`config.mk`:
```
export PLATFORM = asap7
export DESIGN_NAME = cond_flags_unit
export DESIGN_NICKNAME = d
export VERILOG_FILES = /design/src/rtl/cond_flags_unit.sv
export SDC_FILE = /design/constraint.sdc
export NUM_CORES = 1
export LEC_CHECK = 0
export BUFFER_PORTS_ARGS = -buffer_cell BUFx4_ASAP7_75t_R
export CORE_ASPECT_RATIO = 1.1
export CORE_MARGIN = 1.5
export CORE_UTILIZATION = 53
export CORNER = WC
export DETAILED_ROUTE_END_ITERATION = 8
export HOLD_SLACK_MARGIN = 2.0
export PLACE_DENSITY = 0.92
export SLEW_MARGIN = 15
export SYNTH_ARGS = -nofsm -noshare
export SYNTH_HDL_FRONTEND = slang
export SYNTH_SLANG_ARGS = --single-unit
```
`constraint.sdc`:
```
# times in ps, capacitances in fF
create_clock -name clk -period 600 [get_ports clk]
set_input_delay 90 -clock clk [delete_from_list [all_inputs] [get_ports clk]]
set_output_delay 90 -clock clk [all_outputs]
set_load 1 [all_outputs]
```
`src/rtl/cond_flags_unit.sv`:
```
// cond_flags_unit: ARM condition check against registered NZCV flags, gated E-stage controls and execute/squash counters.
module cond_flags_unit #(
    parameter int W         = 32,
    parameter int CNT_W     = 16,
    parameter int COND_FULL = 1
) (
    input  logic             clk,
    input  logic             reset_n,
    input  logic             ValidE,
    input  logic             StallE,
    input  logic             FlushE,
    input  logic [3:0]       CondE,
    input  logic [1:0]       FlagWriteE,
    input  logic [W-1:0]     ALUResult,
    input  logic             carry_out_flag,
    input  logic             overflow_flag,
    input  logic             PCSrcE,
    input  logic             RegWriteE,
    input  logic             MemWriteE,
    output logic             CondExE,
    output logic             PCSrcG,
    output logic             RegWriteG,
    output logic             MemWriteG,
    output logic [3:0]       Flags,
    output logic [CNT_W-1:0] exec_cnt,
    output logic [CNT_W-1:0] squash_cnt
);
    logic [3:0]       flags_q, flags_d;
    logic [CNT_W-1:0] exec_q, exec_d, squash_q, squash_d;
    logic             fn, fz, fc, fv, base, full_pass, cond_pass, live;
    logic             alu_n, alu_z;

    assign alu_n = ALUResult[W-1];
    assign alu_z = (ALUResult == '0);
    assign {fn, fz, fc, fv} = flags_q;

    // Codes come in true/inverted pairs: bits [3:1] pick the test, bit 0 inverts it (1111 = never).
    always_comb begin
        base = 1'b1;
        case (CondE[3:1])
            3'd0:    base = fz;
            3'd1:    base = fc;
            3'd2:    base = fn;
            3'd3:    base = fv;
            3'd4:    base = fc & ~fz;
            3'd5:    base = (fn == fv);
            3'd6:    base = ~fz & (fn == fv);
            default: base = 1'b1;
        endcase
        full_pass = base ^ CondE[0];
        cond_pass = (COND_FULL != 0) ? full_pass
                  : full_pass & (CondE == 4'b0000 || CondE == 4'b0001 || CondE == 4'b1110);
    end

    assign live      = reset_n & ValidE & ~FlushE & ~StallE;
    assign CondExE   = cond_pass & live;
    assign PCSrcG    = PCSrcE & CondExE;
    assign RegWriteG = RegWriteE & CondExE;
    assign MemWriteG = MemWriteE & CondExE;

    always_comb begin
        flags_d[3:2] = (CondExE & FlagWriteE[1]) ? {alu_n, alu_z} : flags_q[3:2];
        flags_d[1:0] = (CondExE & FlagWriteE[0]) ? {carry_out_flag, overflow_flag} : flags_q[1:0];
        exec_d       = (CondExE && exec_q != '1) ? exec_q + 1'b1 : exec_q;
        squash_d     = (live && !cond_pass && squash_q != '1) ? squash_q + 1'b1 : squash_q;
    end

    always_ff @(posedge clk) begin
        if (!reset_n) begin
            flags_q  <= 4'b0000;
            exec_q   <= '0;
            squash_q <= '0;
        end else begin
            flags_q  <= flags_d;
            exec_q   <= exec_d;
            squash_q <= squash_d;
        end
    end

    assign Flags      = flags_q;
    assign exec_cnt   = exec_q;
    assign squash_cnt = squash_q;
endmodule

```
==> results of run 1 <==
[repair_timing]
item | CTS | global route
endpoints found under the setup margin | 3 | 3
resized for setup | 0 | 7
pin swaps | 1 | 7
hold buffers | 0 | 0
setup buffers | 1 | 4
[sequential cells by signal, summed over array words and instances (netlist names)]
| name | count |
|---|---|
| Flags | 4 |
| squash_cnt | 16 |
| exec_cnt | 16 |
[final timing paths]
path,to,slack [ps],cells after the start
max reg2reg,squash_cnt[8]$_SDFFE_PN0P_,81,8
min reg2reg,squash_cnt[15]$_SDFFE_PN0P_,86,1
min,squash_cnt[15]$_SDFFE_PN0P_,86,1
max,MemWriteG,20,8
[routing by layer]
layer / global-route usage / vias up / share of wire
M1: - / 1197 / -
M7: 0 / - / 0
M4: 0.05426 / 32 / 0.15
M3: 0.1546 / 205 / 0.48
M2: 0.1503 / 1546 / 0.34
M5: 0.01835 / 0 / 0.029
M6: 0 / 0 / 0
[kinds of logic (layout without fill, tap and decap cells)]
family,after synthesis,after routing,share of synthesized area
compound gates,60,60,0.2231
xor+xnor,2,2,0.008991
flops,36,36,0.2942
simple gates,125,125,0.3490
buf+inv,74,152,0.1246
[Yosys cell counts (4+ instances only)]
master    instances
AND2x2           10
AND3x1           20
AO21x1            9
AO31x2            9
BUFx2            16
DFFHQNx1         36
INVx1            48
NAND2x1           6
NOR2x1           13
NOR3x1            4
OA211x2          14
OA21x2            6
OAI21x1          15
OR2x2             5
OR3x1            23
OR4x1            22
OR5x1             8
OR5x2             4
[through the flow]
stage                     power (mW)  instance area [sq um]  cells  utilization  hold slack (ps)
after global routing          0.1074                  45.68    437       0.7018            87.31
after global placement       0.07517                  44.38    425       0.6819            84.62
after CTS                     0.1045                  45.10    433       0.6929            85.78
final                         0.1048                  45.68    437       0.7018            85.54
after floorplan              0.06862                  35.68    297            -            81.50
after detailed placement     0.07545                  44.38    425       0.6819            85.58
[final cells by class]
cell class,count,area share
sequential,36,0.2298
tap,62,0.03958
clock buffer,7,0.01404
timing repair buffer,94,0.2068
inverter,51,0.05075
multi-input combinational,187,0.4590
[where the power goes]
part | leakage [nW] | internal, mW | switching, mW
combinational | 588 | 0.00927 | 0.00779
clock | 9.90 | 0.0134 | 0.0178
sequential | 90.2 | 0.0557 | 0.000216
[placed cells by master, fill, tap and decap left out, drive strengths merged, types with 12 or more instances in the layout]
cell / count
OR5: 12
OA211: 14
OR4: 23
BUF: 101
AND3: 22
INV: 51
OAI21: 15
OR3: 23
DFFHQN: 36
NOR2: 15
[critical path: cells and delay by family, from the launching register on]
family          cells  cell delay [ps]
simple gates        3              124
flops               1               99
compound gates      2               78
xor+xnor            1               64
buf+inv             2               46
==> reports/results.txt, run 1 <==
Worst-Margin Slew -> 163.5 ps
number of global-route vias before repair -> 2,835
core footprint -> 65.09 sq um
Post-synth top flop -> DFFHQNx1
syn_area_per_cell -> 0.1201 sq um
Worst VDD drop -> 0.9550 mV
GP Congestion -> 0.5609
FMAX -> 1724 MHz
gr usage total -> 0.07736
CP Max Fanout -> 6
Leak -> 687.8 nW
Syn Std Cell Area -> 35.68 sq um
hpwl dp -> 649.5 um
clk sinks -> 36
grt total ovfl -> 0
largest net degree at the start of global routing -> 32
CTS tree -> done
YS warnings -> 1
WL M3 -> 387 um
n_diodes -> 0
Final Skew -> 8.644 ps
layout cell share with drive strength beyond 1 -> 0.4373
Seq/Total Area, Yosys -> 0.2942
worst slack, placed -> 58.58 ps
crit end category -> output port
worst-skew pair later-pin latency -> 78 ps
# port buffers -> 87
M2 Wirelength -> 271 um
Rows -> 31
global-route wire length before repair -> 1.275 mm
Register Area -> 10.50 sq um
synth-to-layout area growth -> 28.04%
Synth area leaders -> DFFHQNx1 (29%), OR4x1 (6.3%), AO31x2 (5.9%), INVx1 (5.9%), OR3x1 (5.6%)
library cells used by synthesis -> 37
cell count after synthesis -> 297
slowest stage delay, CP -> 99 ps
cell mode on critical path -> AND2x4
Synth top area share -> 0.2942
setup repair after global routing missed its margin -> no
Starting Density -> 0.5482
PD cells -> 2295 nW/um^2
R2R Path Start -> Flags[0]$_SDFFE_PN0P_
final hold vios -> 0
Clock transition at path regs -> 53 ps
die footprint -> 125.6 sq um
# fillers -> 324
post-route setup TNS -> 0 ps
H-Tree Depth -> 2
crit path max-delay cell type -> DFFHQNx1
crit-path cells -> XNOR2x2 -> AND2x4 -> OA21x2 -> OR4x1 -> AO21x2 -> INVx3 -> AND2x4 -> BUFx4f
Routed Antenna Nets -> 0
max-cap viol count -> 0
Chip Height -> 11.60 um
DR WL M4 -> 123 um
final net count -> 423
Final Slew Violations -> 0
Detailed Route Iter0 Violations -> 43
status -> finished, final reports clean
# setup viols final -> 0
syn_nets -> 345
Routed Wire Length -> 806 um
CP Data Arrival Time -> 490 ps
hold crit path type -> flop to flop
CTS buffer count -> 5
drt pass-1 iters -> 4
multi-input logic area -> 20.97 sq um
DIE WIDTH -> 10.82 um
Top Ports -> 88
DR vias/cell -> 6.819
WP data required -> 510 ps
FFs w/ async S/R, synth -> 0
CP Class -> flop to output port
Slew Limit Headroom -> 0.4891
HP Start -> squash_cnt[15]$_SDFFE_PN0P_
crit path launch type -> flop
Max Root-Sink Buffers -> 2
drt wl/cell -> 1.844 um
Yosys reg bits -> 36
min Tclk post-route -> 580.2 ps
CTS root buffer -> BUFx2
fin crit share -> 0.9670
routed via count -> 2,980
DR DRC count -> 0
final setup margin -> 19.83 ps
largest area contributor in the netlist -> DFFHQNx1
Worst Setup SP -> Flags[0]$_SDFFE_PN0P_
No activity file was read; power rests on OpenSTA's default activity.
==> inputs of run 2 (changes only) <==
==> constraint.sdc (replaced) <==
# times in ps, capacitances in fF
create_clock -name clk -period 600 [get_ports clk]
set_input_delay 0 -clock clk [delete_from_list [all_inputs] [get_ports clk]]
set_output_delay 0 -clock clk [all_outputs]
set_load 1 [all_outputs]
==> run 2 against run 1 <==
  * Non-clock buffer count is the same
  * Critical path type unchanged
  * Sequential cell count is the same
  * Clock power grew 39%
  * Largest cell class unchanged
  * Final area grew 0.13%
  * Global-route usage grew 0.22 points
==> reports/results.txt, run 2 (synthesis gave the netlist of run 1 again) <==
CTS tree -> done
drt pass-1 iters -> 2 (-2)
number of global-route vias before repair -> 2,884 (+1.7%)
layout cell share with drive strength beyond 1 -> 0.4388 (+0.001496)
Routed Antenna Nets -> 0 (unchanged)
CP Data Arrival Time -> 530 ps (+40 ps)
H-Tree Depth -> 2 (unchanged)
Slew Limit Headroom -> 0.3608 (-0.1283)
post-route setup TNS -> 0 ps (unchanged)
worst-skew pair later-pin latency -> 81 ps (+3 ps)
Rows -> 31 (unchanged)
Worst-Margin Slew -> 204.6 ps (+41.05 ps)
GP Congestion -> 0.5665 (+1.0%)
core footprint -> 65.09 sq um (unchanged)
FMAX -> 1886 MHz (+9.4%)
Design Power -> 0.1167 mW (+11%)
CTS buffer count -> 5 (unchanged)
max-cap viol count -> 0 (unchanged)
gr usage total -> 0.07952 (+0.002159)
# port buffers -> 87 (unchanged)
WL M3 -> 382 um (-1.3%)
CTS root buffer -> BUFx2
Starting Density -> 0.5482 (unchanged)
crit path launch type -> flop
most common cell after layout, fill and taps aside -> BUFx4
Register-to-Register Path Depth -> 7 (-1)
M2 Wirelength -> 286 um (+5.5%)
setup repair after global routing missed its margin -> no
DR WL M4 -> 123 um (unchanged)
Clock transition at path regs -> 57 ps (+5 ps)
Max Root-Sink Buffers -> 2 (unchanged)
n_diodes -> 0 (unchanged)
Chip Height -> 11.60 um (unchanged)
PD cells -> 2552 nW/um^2 (+11%)
Final Skew -> 8.556 ps (-0.08783 ps)
synth-to-layout area growth -> 28.20%
Leak -> 686.1 nW (-0.24%)
WP data required -> 600 ps (+90 ps)
drt wl/cell -> 1.868 um (+1.3%)
crit end category -> output port
status -> finished, final reports clean
routed via count -> 2,994 (+0.47%)
most frequent cells in the layout -> BUFx4 (87), INVx1 (48), DFFHQNx1 (36)
DR DRC count -> 0 (unchanged)
die footprint -> 125.6 sq um (unchanged)
hpwl dp -> 646.3 um (-0.49%)
DIE WIDTH -> 10.82 um (unchanged)
final net count -> 423 (unchanged)
CP Class -> flop to output port
global-route wire length before repair -> 1.300 mm (+2.0%)
grt total ovfl -> 0 (unchanged)
largest net degree at the start of global routing -> 33 (+3.1%)
Hold Path Stages -> 4 (+3)
DR vias/cell -> 6.836 (+0.24%)
clk sinks -> 36 (unchanged)
Top Ports -> 88 (unchanged)
fin crit share -> 0.8835 (-0.08348)
Detailed Route Iter0 Violations -> 62 (+44%)
min Tclk post-route -> 530.1 ps (-50.09 ps)
# setup viols final -> 0 (unchanged)
final hold vios -> 0 (unchanged)
hold crit path type -> input port to flop
Worst VDD drop -> 1.273 mV (+33%)
Routed Wire Length -> 818 um (+1.5%)
CP Max Fanout -> 6 (unchanged)
Final Slew Violations -> 0 (unchanged)
[run 2: metrics by stage]
step / cell area (sq um) / utilization / hold WS (ps) / instances / worst slack (ps)
2_1_floorplan: 35.68 / - / 25.17 / 297 / 114.1
3_3_place_gp: 44.24 / 0.6797 / 78.49 / 423 / 100.6
3_5_place_dp: 44.24 / 0.6797 / 79.05 / 423 / 92.26
4_1_cts: 45.66 / 0.7016 / 2.502 / 437 / 70.15
5_1_grt: 45.74 / 0.7027 / 2.510 / 438 / 54.71
6_report: 45.74 / 0.7027 / 7.235 / 438 / 69.91
[run 2: power by group]
group / leakage [nW] / internal, mW / switching, mW
logic: 578 / 0.00912 / 0.00770
registers: 90.2 / 0.0557 / 0.000219
clock network: 17.4 / 0.0233 / 0.0200
[run 2: cell type report]
class	count	area, sq um
Fill cell	327	19.35
Multi-Input combinational cell	187	20.73
Clock buffer	8	0.9914
Timing Repair Buffer	94	9.390
Sequential cell	36	10.50
Tap cell	62	1.808
Inverter	51	2.318
[run 2: timing repair]
action,4_1_cts,5_1_grt
endpoints found under the hold margin,20,1
setup endpoints to repair,0,0
gates resized for setup,0,0
setup buffers,0,0
hold buffers,6,1
[run 2: final timing paths]
path	from	endpoint	slack [ps]
max	Flags[3]$_SDFFE_PN0P_	RegWriteG	70
min	StallE	exec_cnt[15]$_SDFFE_PN0P_	7
max reg2reg	exec_cnt[0]$_SDFFE_PN0P_	exec_cnt[11]$_SDFFE_PN0P_	78
min reg2reg	squash_cnt[15]$_SDFFE_PN0P_	squash_cnt[15]$_SDFFE_PN0P_	85
[run 2: worst max-delay path: stages, from the launching register on]
cell and delay, ps:
DFFHQNx1 106, XNOR2x2 63, AND2x2 34, OA21x2 33, OR4x1 61, AO21x2 56
INVx3 26, AND2x2 33, BUFx4 33
[run 2: layer usage]
layer  share of wire  GRT usage
M4              0.15    0.06084
M2              0.35     0.1513
M6                 0          0
M3              0.47     0.1563
M5             0.032    0.02098
M7                 0          0
==> inputs of run 3 (changes only) <==
CORE_MARGIN = 2   (was 1.5)
==> run 3 against run 2 <==
  * Cell count shrank 0.23%
  * Critical path depth unchanged
  * Register-to-register slack hardly changed
  * Via count up 1.2%
  * Power shrank 3.9%
  * Combinational power is essentially flat
  * Sequential cell count unchanged
  * Sequential power hardly changed
  * Clock skew up 0.59 ps
  * Worst hold slack barely moved
  * Sequential share of layout area up 0.088 points
  * Global-route usage shrank 1.1 points
==> reports/results.txt, run 3 (synthesis gave the netlist of run 1 again) <==
H-Tree Depth -> 2 (unchanged)
CTS tree -> done
PD cells -> 2462 nW/um^2 (-3.5%)
Worst VDD drop -> 0.9724 mV (-24%)
most frequent cells in the layout -> BUFx4 (87), INVx1 (48), DFFHQNx1 (36)
n_diodes -> 0 (unchanged)
crit-path cells -> INVx4 -> OA211x2 -> OR2x2 -> OR4x1 -> AO21x2 -> INVx3 -> AND2x2 -> BUFx4
sw power -> 0.02669 mW (-4.2%)
DIE WIDTH -> 11.82 um (+9.2%)
hold crit path type -> input port to flop
worst-skew pair later-pin latency -> 79 ps (-2 ps)
layout cell share with drive strength beyond 1 -> 0.4373 (-0.001496)
Rows -> 31 (unchanged)
CP Class -> flop to output port
most common cell after layout, fill and taps aside -> BUFx4
FMAX -> 1905 MHz (+0.96%)
drt wl/cell -> 1.945 um (+4.1%)
number of global-route vias before repair -> 2,831 (-1.8%)
WP data required -> 600 ps (about the same)
largest net degree at the start of global routing -> 33 (unchanged)
setup repair after global routing missed its margin -> no
cts repair resizes -> 0 (unchanged)
max-cap viol count -> 0 (unchanged)
Worst-Margin Slew -> 200.4 ps (-4.107 ps)
# fillers -> 313 (-4.3%)
crit path launch type -> flop
min Tclk post-route -> 525.1 ps (-5.031 ps)
worst slack, placed -> 90.11 ps (-2.152 ps)
placed cell count -> 423 (unchanged)
die footprint -> 149.0 sq um (+19%)
Final Slew Violations -> 0 (unchanged)
hpwl dp -> 692.6 um (+7.2%)
gr usage total -> 0.06902 (-0.01050)
final setup margin -> 74.94 ps (+5.031 ps)
GP Congestion -> 0.5582 (-1.5%)
Detailed Route Iter0 Violations -> 82 (+32%)
status -> finished, final reports clean
Chip Height -> 12.60 um (+8.6%)
WP buf/inv -> 3 (+1)
core footprint -> 64.63 sq um (-0.69%)
post-place instance area -> 44.24 sq um (unchanged)
# port buffers -> 87 (unchanged)
Routed Antenna Nets -> 0 (unchanged)
Clock power frac -> 0.346 (-0.025)
crit end category -> output port
routed via count -> 3,030 (+1.2%)
final hold vios -> 0 (unchanged)
sequential power share -> 0.499 (+0.019)
final net count -> 422 (-0.24%)
final instance area -> 45.56 sq um (-0.38%)
Top Ports -> 88 (unchanged)
Clock transition at path regs -> 56 ps (-2 ps)
fin crit share -> 0.8751 (-0.008384)
post-route setup TNS -> 0 ps (unchanged)
fin cells -> 437 (-0.23%)
Slew Limit Headroom -> 0.3736 (+0.01283)
Max Root-Sink Buffers -> 2 (unchanged)
internal power -> 0.08478 mW (-3.8%)
grt total ovfl -> 0 (unchanged)
clk sinks -> 36 (unchanged)
crit path max-delay cell type -> DFFHQNx1
DR DRC count -> 0 (unchanged)
Final Skew -> 9.143 ps (+0.5866 ps)
CTS root buffer -> BUFx2
CTS buffer count -> 5 (unchanged)
slowest stage delay, CP -> 117 ps (+11 ps)
Comb pwr share -> 0.155 (+0.006)
CP top delay family -> simple AND/OR/NAND/NOR gates
CP Data Arrival Time -> 525 ps (-5 ps)
Routed Wire Length -> 850 um (+3.9%)
Design Power -> 0.1122 mW (-3.9%)
DR vias/cell -> 6.934 (+1.4%)
synth-to-layout area growth -> 27.71%
Starting Density -> 0.5520 (+0.003833)
drt pass-1 iters -> 4 (+2)
# setup viols final -> 0 (unchanged)
Leak -> 680.3 nW (-0.84%)
switching share of power -> 0.2380 (-0.0008514)
global-route wire length before repair -> 1.351 mm (+3.9%)
CP Max Fanout -> 6 (unchanged)
## run 3: changes by cell type in the layout (fill, tap and decap cells not counted)
cell and change:
BUFx10 +2, BUFx24 -1, BUFx2 -2
## run 3: per-stage QoR
stage	util	hold slack (ps)
3_3_place_gp	0.6844	77.48
3_5_place_dp	0.6844	78.40
2_1_floorplan	-	25.17
4_1_cts	0.7038	3.657
5_1_grt	0.7049	2.945
6_report	0.7049	7.227
## run 3: power groups by stage
stage	clock, mW	combinational [mW]	sequential [mW]
after floorplan	0	0.0102	0.0585
after global placement	0	0.0166	0.0585
after detailed placement	0	0.0168	0.0585
after CTS	0.0388	0.0172	0.0560
after global routing	0.0408	0.0181	0.0560
final	0.0388	0.0174	0.0560
## run 3: area by class of cell
class	instances	area, sq um	area share
tap	62	1.808	0.03968
sequential	36	10.50	0.2304
clock buffer	8	0.8894	0.01952
inverter	51	2.318	0.05088
timing repair buffer	93	9.317	0.2045
multi-input combinational	187	20.73	0.4550
## run 3: worst min-delay path, delay by kind of cell
family,cells,cell delay (ps)
AO/OA/AOI/OAI,1,26
AND/OR/NAND/NOR,2,60
buffers and inverters,1,29
## run 3: worst paths after layout
check                                   start                          end  slack (ps)  cells past startpoint
setup / recovery        Flags[2]$_SDFFE_PN0P_                    MemWriteG          75                      8
hold / removal                         StallE    exec_cnt[15]$_SDFFE_PN0P_           7                      4
setup reg to reg     exec_cnt[0]$_SDFFE_PN0P_     exec_cnt[7]$_SDFFE_PN0P_          79                      7
hold reg to reg   squash_cnt[15]$_SDFFE_PN0P_  squash_cnt[15]$_SDFFE_PN0P_          87                      1
## run 3: metal layers
metal	wire length, um	global-route usage	vias up
M4	176	0.06810	35
M3	394	0.1304	248
M6	0	0	0
M2	257	0.1271	1551
M5	22	0.01556	0
M7	0	0	-
M1	-	-	1196
## run 3: what timing repair did
action / CTS / global route
setup buffers: 0 / 0
hold endpoints to repair: 20 / 2
hold buffers: 5 / 1
